## src/rtl/fa_pipe_adder.sv

```systemverilog
// rtl/fa_pipe_adder.sv - pipelined chunked ripple-carry adder/subtractor on a valid/ready stream
module fa_pipe_adder #(
    parameter int WIDTH = 16,
    parameter int CHUNK = 4
) (
    input  logic             clk,
    input  logic             rst,
    input  logic             in_valid,
    output logic             in_ready,
    input  logic [WIDTH-1:0] in_a,
    input  logic [WIDTH-1:0] in_b,
    input  logic             in_cin,
    input  logic             in_sub,
    output logic             out_valid,
    input  logic             out_ready,
    output logic [WIDTH-1:0] out_sum,
    output logic             out_cout,
    output logic             out_ovf
);
    localparam int STAGES = WIDTH / CHUNK;

    if (WIDTH % CHUNK != 0) begin : g_width_check
        $error("fa_pipe_adder: WIDTH must be a multiple of CHUNK");
    end

    logic [STAGES-1:0] v_q;
    logic [STAGES-1:0] c_q;
    logic [WIDTH-1:0]  a_q [STAGES];
    logic [WIDTH-1:0]  b_q [STAGES];
    logic [WIDTH-1:0]  s_q [STAGES];
    logic              ovf_q;

    logic [STAGES-1:0] v_d;
    logic [STAGES-1:0] c_d;
    logic [STAGES-1:0] c_src;
    logic [WIDTH-1:0]  a_src [STAGES];
    logic [WIDTH-1:0]  b_src [STAGES];
    logic [WIDTH-1:0]  s_d   [STAGES];
    logic [CHUNK:0]    chunk [STAGES];
    logic              ovf_d;
    logic              adv;

    // The whole pipe moves as one; a stalled output freezes every stage.
    assign adv      = ~v_q[STAGES-1] | out_ready;
    assign in_ready = adv;

    always_comb begin
        // b is stored already inverted for subtract, so the sub flag only
        // needs to exist at the input to pick b_eff and the initial carry.
        a_src[0] = in_a;
        b_src[0] = in_sub ? ~in_b : in_b;
        c_src[0] = in_sub | in_cin;
        v_d[0]   = in_valid;
        s_d[0]   = '0;
        for (int k = 1; k < STAGES; k++) begin
            a_src[k] = a_q[k-1];
            b_src[k] = b_q[k-1];
            c_src[k] = c_q[k-1];
            v_d[k]   = v_q[k-1];
            s_d[k]   = s_q[k-1];
        end
        for (int k = 0; k < STAGES; k++) begin
            chunk[k] = {1'b0, a_src[k][k*CHUNK +: CHUNK]}
                     + {1'b0, b_src[k][k*CHUNK +: CHUNK]}
                     + {{CHUNK{1'b0}}, c_src[k]};
            s_d[k][k*CHUNK +: CHUNK] = chunk[k][CHUNK-1:0];
            c_d[k] = chunk[k][CHUNK];
        end
        ovf_d = (a_src[STAGES-1][WIDTH-1] == b_src[STAGES-1][WIDTH-1])
              & (s_d[STAGES-1][WIDTH-1] != a_src[STAGES-1][WIDTH-1]);
    end

    always_ff @(posedge clk) begin
        if (rst) begin
            v_q   <= '0;
            c_q   <= '0;
            ovf_q <= 1'b0;
            for (int k = 0; k < STAGES; k++) begin
                a_q[k] <= '0;
                b_q[k] <= '0;
                s_q[k] <= '0;
            end
        end else if (adv) begin
            v_q   <= v_d;
            c_q   <= c_d;
            ovf_q <= ovf_d;
            for (int k = 0; k < STAGES; k++) begin
                a_q[k] <= a_src[k];
                b_q[k] <= b_src[k];
                s_q[k] <= s_d[k];
            end
        end
    end

    assign out_valid = v_q[STAGES-1];
    assign out_sum   = s_q[STAGES-1];
    assign out_cout  = c_q[STAGES-1];
    assign out_ovf   = ovf_q;
endmodule

```

## config.mk

```make
export PLATFORM = ihp-sg13g2
export DESIGN_NAME = fa_pipe_adder
export DESIGN_NICKNAME = d
export VERILOG_FILES = /design/src/rtl/fa_pipe_adder.sv
export SDC_FILE = /design/constraint.sdc
export NUM_CORES = 1
export LEC_CHECK = 0
export BUFFER_PORTS_ARGS = -buffer_cell sg13g2_buf_4
export CORE_UTILIZATION = 43
export CTS_BUF_LIST = sg13g2_buf_4 sg13g2_buf_8
export CTS_CLUSTER_SIZE = 6
export DETAILED_ROUTE_END_ITERATION = 8
export PLACE_DENSITY = 0.66
export SLEW_MARGIN = 15
export SYNTH_ARGS = -nofsm -noshare
export SYNTH_HDL_FRONTEND = slang
export SYNTH_SLANG_ARGS = --single-unit
```

## constraint.sdc

```tcl
create_clock -name clk -period 0.9 [get_ports clk]
set_input_delay 0.045 -clock clk [delete_from_list [all_inputs] [get_ports clk]]
set_output_delay 0.045 -clock clk [all_outputs]
set_load 0.02 [all_outputs]
```

# Word-level counts from Yosys, hierarchy flattened
# Memory sizes are Yosys's and may differ from the RTL's.
# Index checks and enable logic that the tools add are counted.
totals:
  reg_bits: 9
  mem_bits_rw: 192
  in_bits: 38
  output_inout_bits: 20
  elab_cells: 51
  mem_count: 3
classes:
  addsub: 8
  eq_ne: 2
  mux: 18
  n_bitwise: 17
mem_list:
  columns: ["name", "words", "width", "read_ports", "rd_clocked_by_memory_dff", "write_ports", "line_no", "source"]
  rows:
  - ["a_q", 4, 16, 3, 0, 4, "28", "logic [WIDTH-1:0] a_q [STAGES];"]
  - ["b_q", 4, 16, 3, 0, 4, "29", "logic [WIDTH-1:0] b_q [STAGES];"]
  - ["s_q", 4, 16, 4, 0, 4, "30", "logic [WIDTH-1:0] s_q [STAGES];"]
op_table:
  columns: ["operator", "count"]
  rows:
  - ["$mux W16", 13]
  - ["$add A4 B4 Y5", 4]
  - ["$add A5 B1 Y5", 4]
  - ["$not A16 Y16", 1]
  - ["$or A1 B1 Y1", 14]
  - ["$mux W1", 5]
  - ["$and A1 B1 Y1", 1]
  - ["$eq A1 B1 Y1", 1]
  - ["$ne A1 B1 Y1", 1]
  - ["$not A1 Y1", 1]

# Longest topological paths before layout
# Gate-level depths: netlist of the first run.
depth:
  depth_word: 6
  mapped_depth: 7
  depth_no_buf: 6

# Worst setup path before layout of the first run
# No wires, ideal clock.
synth_timing:
  path_type: "register -> register"
  from: "mem b_q[2][12], in the netlist b_q[0][44]"
  to: "reg ovf_q, in the netlist out_ovf"
  t_arrival_ns: 0.879
  required_ns: 0.776
  slack_ns: -0.103
  stages_incl_launch_ff: 7
  path_buffers: 0
  period_less_slack_ns: 1.003
  path_cell_list: "dfrbpq_1 -> a21oi_1 -> o21ai_1 -> o21ai_1 -> a21oi_1 -> mux2_1 -> a21oi_1"
synth_lines:
  columns: ["element", "line_no", "source"]
  rows:
  - ["from (decl)", "29", null]
  - ["to (signal assigned)", "86", "ovf_q <= ovf_d;"]
  - ["to (decl)", "31", "logic ovf_q;"]

==> results of run 1 <==
## worst register-to-register path: cells and delay by family, from the launching register on
kind / cells / stage delay (ns)
AND/OR/NAND/NOR: 1 / 0.09
AO/OA/AOI/OAI: 5 / 0.57
flip-flops: 1 / 0.18
## layout make-up
class,instances,area (um2)
repair buffers,190,2823
multi-input cells,396,4119
fillers,963,6880
tie cells,97,704.0
flip-flops and latches,97,4757
clock inverters,15,81.65
clock buffers,17,401.0
inverters,6,38.10
## cells in the final DEF (no fill, tap or decap), types with 3 or more instances in the layout
master,n
nand2b_1,3
inv_1,20
buf_1,59
buf_16,13
nor3_2,8
buf_2,24
a21o_1,5
nand2_1,97
nand2_2,60
xnor2_1,26
xor2_1,16
nor2_1,28
nor3_1,13
o21ai_1,21
nor2_2,13
tiehi,97
a21oi_1,43
dfrbpq_1,94
dlygate4sd3_1,13
a21oi_2,48
buf_4,59
dfrbpq_2,3
buf_8,39
## power breakdown
group	switching, mW	internal [mW]
sequential	0.113	6.14
combinational	0.441	0.457
clock	1.13	1.43
## per-layer routing
metal	GRT usage, %	wire, um	share of wire, %	vias to the layer above
Metal1	-	-	-	2288
Metal2	18.13	9590	59	1787
Metal3	10.37	6301	39	36
Metal4	0	231	1.4	0
Metal5	0	0	0	-
## flip-flops by register name, summed over array words and instances, names as in the netlist
register  flops
b_q          24
v_q           4
s_q          40
c_q           4
a_q          24
out_ovf       1
## cell usage after synthesis, types with 3 or more instances
cell type	n	area share, %
buf_1	31	2.6
dfrbpq_1	97	55
nor2_1	41	3.4
a21o_1	5	0.73
nand2b_1	3	0.31
xnor2_1	26	4.4
a21oi_1	91	9.5
xor2_1	16	2.7
o21ai_1	21	2.2
nand2_1	157	13
nor3_1	21	2.2
buf_8	3	0.82
inv_1	6	0.38
## cell families (layout without fill, tap and decap cells)
kind of cell	after synthesis	after routing	synth area share, %
compound gates	118	118	12.63
flops	97	97	54.86
simple gates	234	234	20.67
mux	2	2	0.4189
other cells	1	97	0.08379
xor+xnor	42	42	7.038
buf+inv	43	228	4.294
## what timing repair did
item / 4_1_cts / 5_1_grt
pin swaps: 23 / 56
hold buffers: 12 / 1
gates resized for setup: 62 / 154
cloned: 0 / 0
setup endpoints to repair: 96 / 96
hold endpoints to repair: 12 / 1
setup buffers: 12 / 1
## worst max-delay path by stage
stage,start,end
floorplan,in_b[0],s_q[0][3]$_SDFFCE_PN0P_
global placement,v_q[3]$_SDFFE_PP0P_,v_q[0]$_SDFFE_PP0P_
detailed placement,v_q[3]$_SDFFE_PP0P_,s_q[2][4]$_SDFFCE_PN0P_
CTS,v_q[3]$_SDFFE_PP0P_,in_ready
global route,a_q[0][24]$_SDFFCE_PN0P_,c_q[2]$_SDFFE_PP0P_
finish,a_q[0][24]$_SDFFCE_PN0P_,c_q[2]$_SDFFE_PP0P_
==> results by group, run 1 <==
Timing
  • FMAX: 1.045 GHz
  • Pins over their slew limit: 0
  • Tcrit/Tclk final: 106.3%
  • Crit path time final: about 0.96 ns
  • Fin worst setup slack: -0.05711 ns
  • Setup TNS: -0.4455 ns
  • Least-Margin Pin Slew: between 0.2 and 0.25 ns
  • Worst hold margin: 0.03103 ns
  • Clk_skew: approximately 0.0030 ns
  • Setup violators final: 18
  • Max-fanout violation count: 1
  • RSZ-0062 raised after global routing: yes
  • Slew HR: 91.16%
  • Final Hold Fails: 0

Floorplanning
  • Die width: 176.9 um
  • Die Y: 176.9 um
  • Initial core utilization: 43.74%
  • Tap cells: 0
  • Row Count: 37
  • IO Pins: 58
  • Core area: 19800 um2
  • Die area: 31300 um2

Routing
  • DRC Markers: 0
  • WL final: 16120 um
  • Vias: 4111
  • Antenna viol nets, final: 0
  • TritonRoute pass-1 iters: 4
  • Initial DRC count: approximately 180
  • Vias per Instance: about 5
  • Routed len/inst: approximately 20 um

GRT
  • Largest net degree at the start of global routing: 17
  • Vias in the first global route: 4321
  • Grt ovf: 0
  • Total Routing Usage GR: 6.911%
  • Antenna violations before repair: 0
  • First-pass GRT wire length: between 20000 and 30000 um

Setup path
  • WP depth: 6
  • Critical path endpoint category: flop
  • Critical R2R Launch: a_q[0][24]$_SDFFCE_PN0P_
  • CP Cell Sequence: o21ai_1 > a21o_1 > nand2_2 > a21oi_2 > a21o_1 > a21oi_1
  • Crit path DAT: 1.07 ns
  • Reg2Reg Setup Slack: -0.06 ns
  • Worst path bufs/invs: 0
  • Cell repeated most along the worst path: a21o_1
  • Reg2reg path depth: 6
  • Critical Path Max Stage Delay: 0.18 ns
  • Top delay family on crit path: compound AO/OA/AOI/OAI gates
  • FF-to-FF End: c_q[2]$_SDFFE_PP0P_
  • Worst path slowest cell: dfrbpq_1
  • Worst-path fanout max: 3
  • Worst setup path class: flop to flop
  • CP Launch Type: flop
  • CP required: 1.01 ns

CTS
  • H-tree lvl count: 4
  • Clock sinks: 97
  • CTS clk-pin slew, worst paths: ~0.030 ns
  • Longest Clk Path Bufs: 2
  • Root buf cell: buf_8
  • CTS tree: built
  • CTS Buf Count: 17
  • Worst-Skew Late Latency: 0.23 ns

Run status
  • Failing checks: fanout limit, setup timing
  • Status: finished with violations

Job
  • Max-Cap Viols: 0

Synth
  • Mapped cell area: 8662 um2
  • Synthesized area per cell: 16.13 um2
  • Ys flop type: dfrbpq_1
  • Number of distinct library cells after synthesis: 25
  • Synth warn: 1
  • Synth Instances: 537
  • Synth Register Bits: 97
  • Sequential fraction of the synthesis area: 54.86%

Finish
  • Syn-to-layout area delta: 49.20%
  • Final core utilization: between 60% and 70%
  • Share of layout cells above drive strength 1: between 30 and 40%
  • Final std cells w/o fill: 818
  • Ant. Diodes: 0
  • Design area: 12920 um2
  • Final Net Count: 843

Hold path
  • Worst Hold Class: input port to flop
  • Hold path depth: 3
  • Hold endpoint: c_q[0]$_SDFFE_PP0P_
  • Hold_sp: in_a[3]

Power and ir drop
  • PwrDens: roughly 750 nW/um2
  • Total power: 9.702 mW
  • Worst vdd ir: 103.4 mV
  • Leak pwr: 533.5 nW

Placement
  • Post-placement cell area: roughly 11000 um2
  • Dpl cells: 762
  • IO buf count: 57
  • DP Worst Slack: -0.2481 ns
  • Gpl congestion: around 0.48
  • Dpl hpwl: between 10000 and 15000 um
Note: power is estimated with default switching activity, not from simulation.
==> run 2: changes to the inputs <==
Settings changed: CTS_BUF_LIST sg13g2_buf_4 sg13g2_buf_8 to default.
==> run 2 against run 1 <==
The flow still finishes with violations (fanout limit, setup timing). Clock power is 58% higher. Register-to-register slack hardly changed. Cell count is 1.6% higher. Total power is 15% higher. Die area stayed put. Sequential power hardly changed. Fmax hardly changed. Critical path depth is 1 higher. Global-route usage hardly changed.
==> results by group, run 2 (synthesis results as in run 1) <==
Run status
  • Status: finished with violations
  • Failing checks: fanout limit, setup timing

Floorplanning
  • IO Pins: between 50 and 60
  • Tap cells: 0
  • Row Count: 37
  • Die Y: 176.9 um
  • Die width: approximately 180 um
  • Core area: 19800 um2
  • Initial core utilization: between 40% and 50%
  • Die area: 31300 um2

Timing
  • Clk_skew: 0.01075 ns
  • Crit path time final: 0.9576 ns
  • Setup TNS: -0.6217 ns
  • Setup violators final: 35
  • Fin worst setup slack: -0.05762 ns
  • Least-Margin Pin Slew: 0.1889 ns
  • Max-fanout violation count: 1
  • Pins over their slew limit: 0
  • RSZ-0062 raised after global routing: yes
  • Slew HR: 92.46%
  • Worst hold margin: 0.008293 ns
  • Tcrit/Tclk final: 106.4%
  • FMAX: around 1.0 GHz
  • Final Hold Fails: 0

Placement
  • IO buf count: 57
  • Dpl hpwl: 11510 um
  • Gpl congestion: about 0.48
  • Dpl cells: roughly 760
  • DP Worst Slack: -0.2481 ns

Hold path
  • Hold_sp: in_b[14]
  • Hold path depth: 4
  • Hold endpoint: b_q[0][14]$_SDFFCE_PN0P_
  • Worst Hold Class: input port to flop

CTS
  • Worst-Skew Late Latency: 0.30 ns
  • Root buf cell: buf_8
  • CTS tree: built
  • CTS clk-pin slew, worst paths: 0.03 ns
  • H-tree lvl count: 4
  • CTS Buf Count: 17
  • Longest Clk Path Bufs: 2
  • Clock sinks: 97

GRT
  • First-pass GRT wire length: about 26000 um
  • Vias in the first global route: 4378
  • Antenna violations before repair: 0
  • Grt ovf: 0
  • Total Routing Usage GR: about 7%
  • Largest net degree at the start of global routing: 17

Setup path
  • Worst Setup SP: a_q[0][44]$_SDFFCE_PN0P_
  • Reg2Reg Setup Slack: -0.06 ns
  • Worst setup path class: flop to flop
  • Critical path endpoint category: flop
  • CP required: about 1.1 ns
  • Crit path DAT: ~1.1 ns
  • Worst-path fanout max: 3
  • FF-to-FF End: c_q[3]$_SDFFE_PP0P_
  • Critical R2R Launch: a_q[0][44]$_SDFFCE_PN0P_
  • Reg2reg path depth: 7
  • CP Launch Type: flop

Finish
  • # fillers: 959
  • Area occupied by registers: 4757 um2
  • Final core utilization: 65.39%
  • Largest regs: s_q (40), a_q (24), b_q (24)
  • Commonest cells after routing, fill and taps aside: 142 x nand2_1, 97 x tiehi, 94 x dfrbpq_1, 76 x a21oi_1, 66 x buf_1
  • Max FFs per register: 40
  • Multi-input gate area: 3736 um2
  • Final Net Count: 856
  • Final std cells w/o fill: 831
  • Syn-to-layout area delta: 49.50%
  • Ant. Diodes: 0
  • Share of layout cells above drive strength 1: 22.02%
  • Leading cell type in the layout, fill and taps excluded: nand2_1
  • Top reg by flops: s_q

Routing
  • Routed len/inst: 18.74 um
  • Vias per Instance: 4.924
  • WL final: 15570 um
  • Antenna viol nets, final: 0
  • Vias: approximately 4100
  • DRC Markers: 0
  • TritonRoute pass-1 iters: 4
  • Initial DRC count: between 150 and 200

Power and ir drop
  • P_sw: between 1.5 and 2 mW
  • Switching share of power: 16.52%
  • Proportion of power drawn by combinational gates: 7.7%
  • Clock power share: 36.3%
  • Pint: 9.306 mW
  • Register share of total power: 56.0%
  • Worst vdd ir: 16.96 mV
  • PwrDens: between 800 and 900 nW/um2
  • Leak pwr: 533.1 nW

Job
  • Max-Cap Viols: 0
==> run 2: cell count changes in the layout (fill, tap and decap cells not counted), moves of 4 or more <==
cell           before  now
nand2_1            97  142
nand2_2            60   15
a21oi_1            43   76
a21oi_2            48   15
buf_8              39   24
buf_16             13   25
dlygate4sd3_1      13   24
buf_1              59   66
nor3_1             13   17
nor3_2              8    4
==> run 2: critical path, stage by stage, from the launching register on <==
cell and delay, ns:
dfrbpq_2 0.20, a21oi_2 0.06, o21ai_1 0.10, o21ai_1 0.11, a21oi_2 0.11, buf_2 0.11
o21ai_1 0.06, a21oi_1 0.08
==> run 2: cell type report <==
type / instances / area share (%)
sequential: 97 / 36.74
multi-input combinational: 396 / 28.85
timing repair buffer: 203 / 22.26
clock buffer: 17 / 5.787
tie: 97 / 5.436
clock inverter: 15 / 0.6305
inverter: 6 / 0.2942
==> run 2: power by group through the flow <==
stage / combinational, mW / clock [mW] / sequential (mW)
floorplan: 0.426 / 0 / 6.28
global placement: 0.700 / 0 / 6.28
detailed placement: 0.717 / 0 / 6.29
CTS: 0.825 / 4.11 / 6.24
global route: 0.961 / 4.28 / 6.26
finish: 0.861 / 4.05 / 6.24
==> run 2: timing repair <==
| action | in CTS | in global routing |
|---|---|---|
| hold endpoints to repair | 24 | 0 |
| endpoints found under the setup margin | 97 | 96 |
| resized for setup | 72 | 49 |
| setup buffers | 12 | 3 |
| pin swaps | 14 | 21 |
| hold buffers | 24 | 0 |
==> run 2: worst max-delay path by stage <==
stage | endpoint | slack, ns | cells after the start
finish | c_q[3]$_SDFFE_PP0P_ | -0.06 | 7
CTS | in_ready | -0.08 | 5
global placement | v_q[0]$_SDFFE_PP0P_ | -0.09 | 6
detailed placement | s_q[2][4]$_SDFFCE_PN0P_ | -0.25 | 8
global route | c_q[3]$_SDFFE_PP0P_ | -0.12 | 7
floorplan | s_q[0][3]$_SDFFCE_PN0P_ | -0.03 | 7
==> run 2: through the flow <==
stage | power [mW] | area (um2)
5_1_grt | 11.50 | 12950
3_5_place_dp | 7.003 | 10830
3_3_place_gp | 6.978 | 10820
6_report | 11.15 | 12950
2_1_floorplan | 6.706 | 9422
4_1_cts | 11.17 | 12590
==> run 2: per-layer routing <==
metal / GRT usage [%] / wire [um] / share of wire [%]
Metal2: 18.17 / 9177 / 59
Metal3: 10.38 / 6192 / 40
Metal4: 0 / 200 / 1.3
Metal5: 0 / 0 / 0
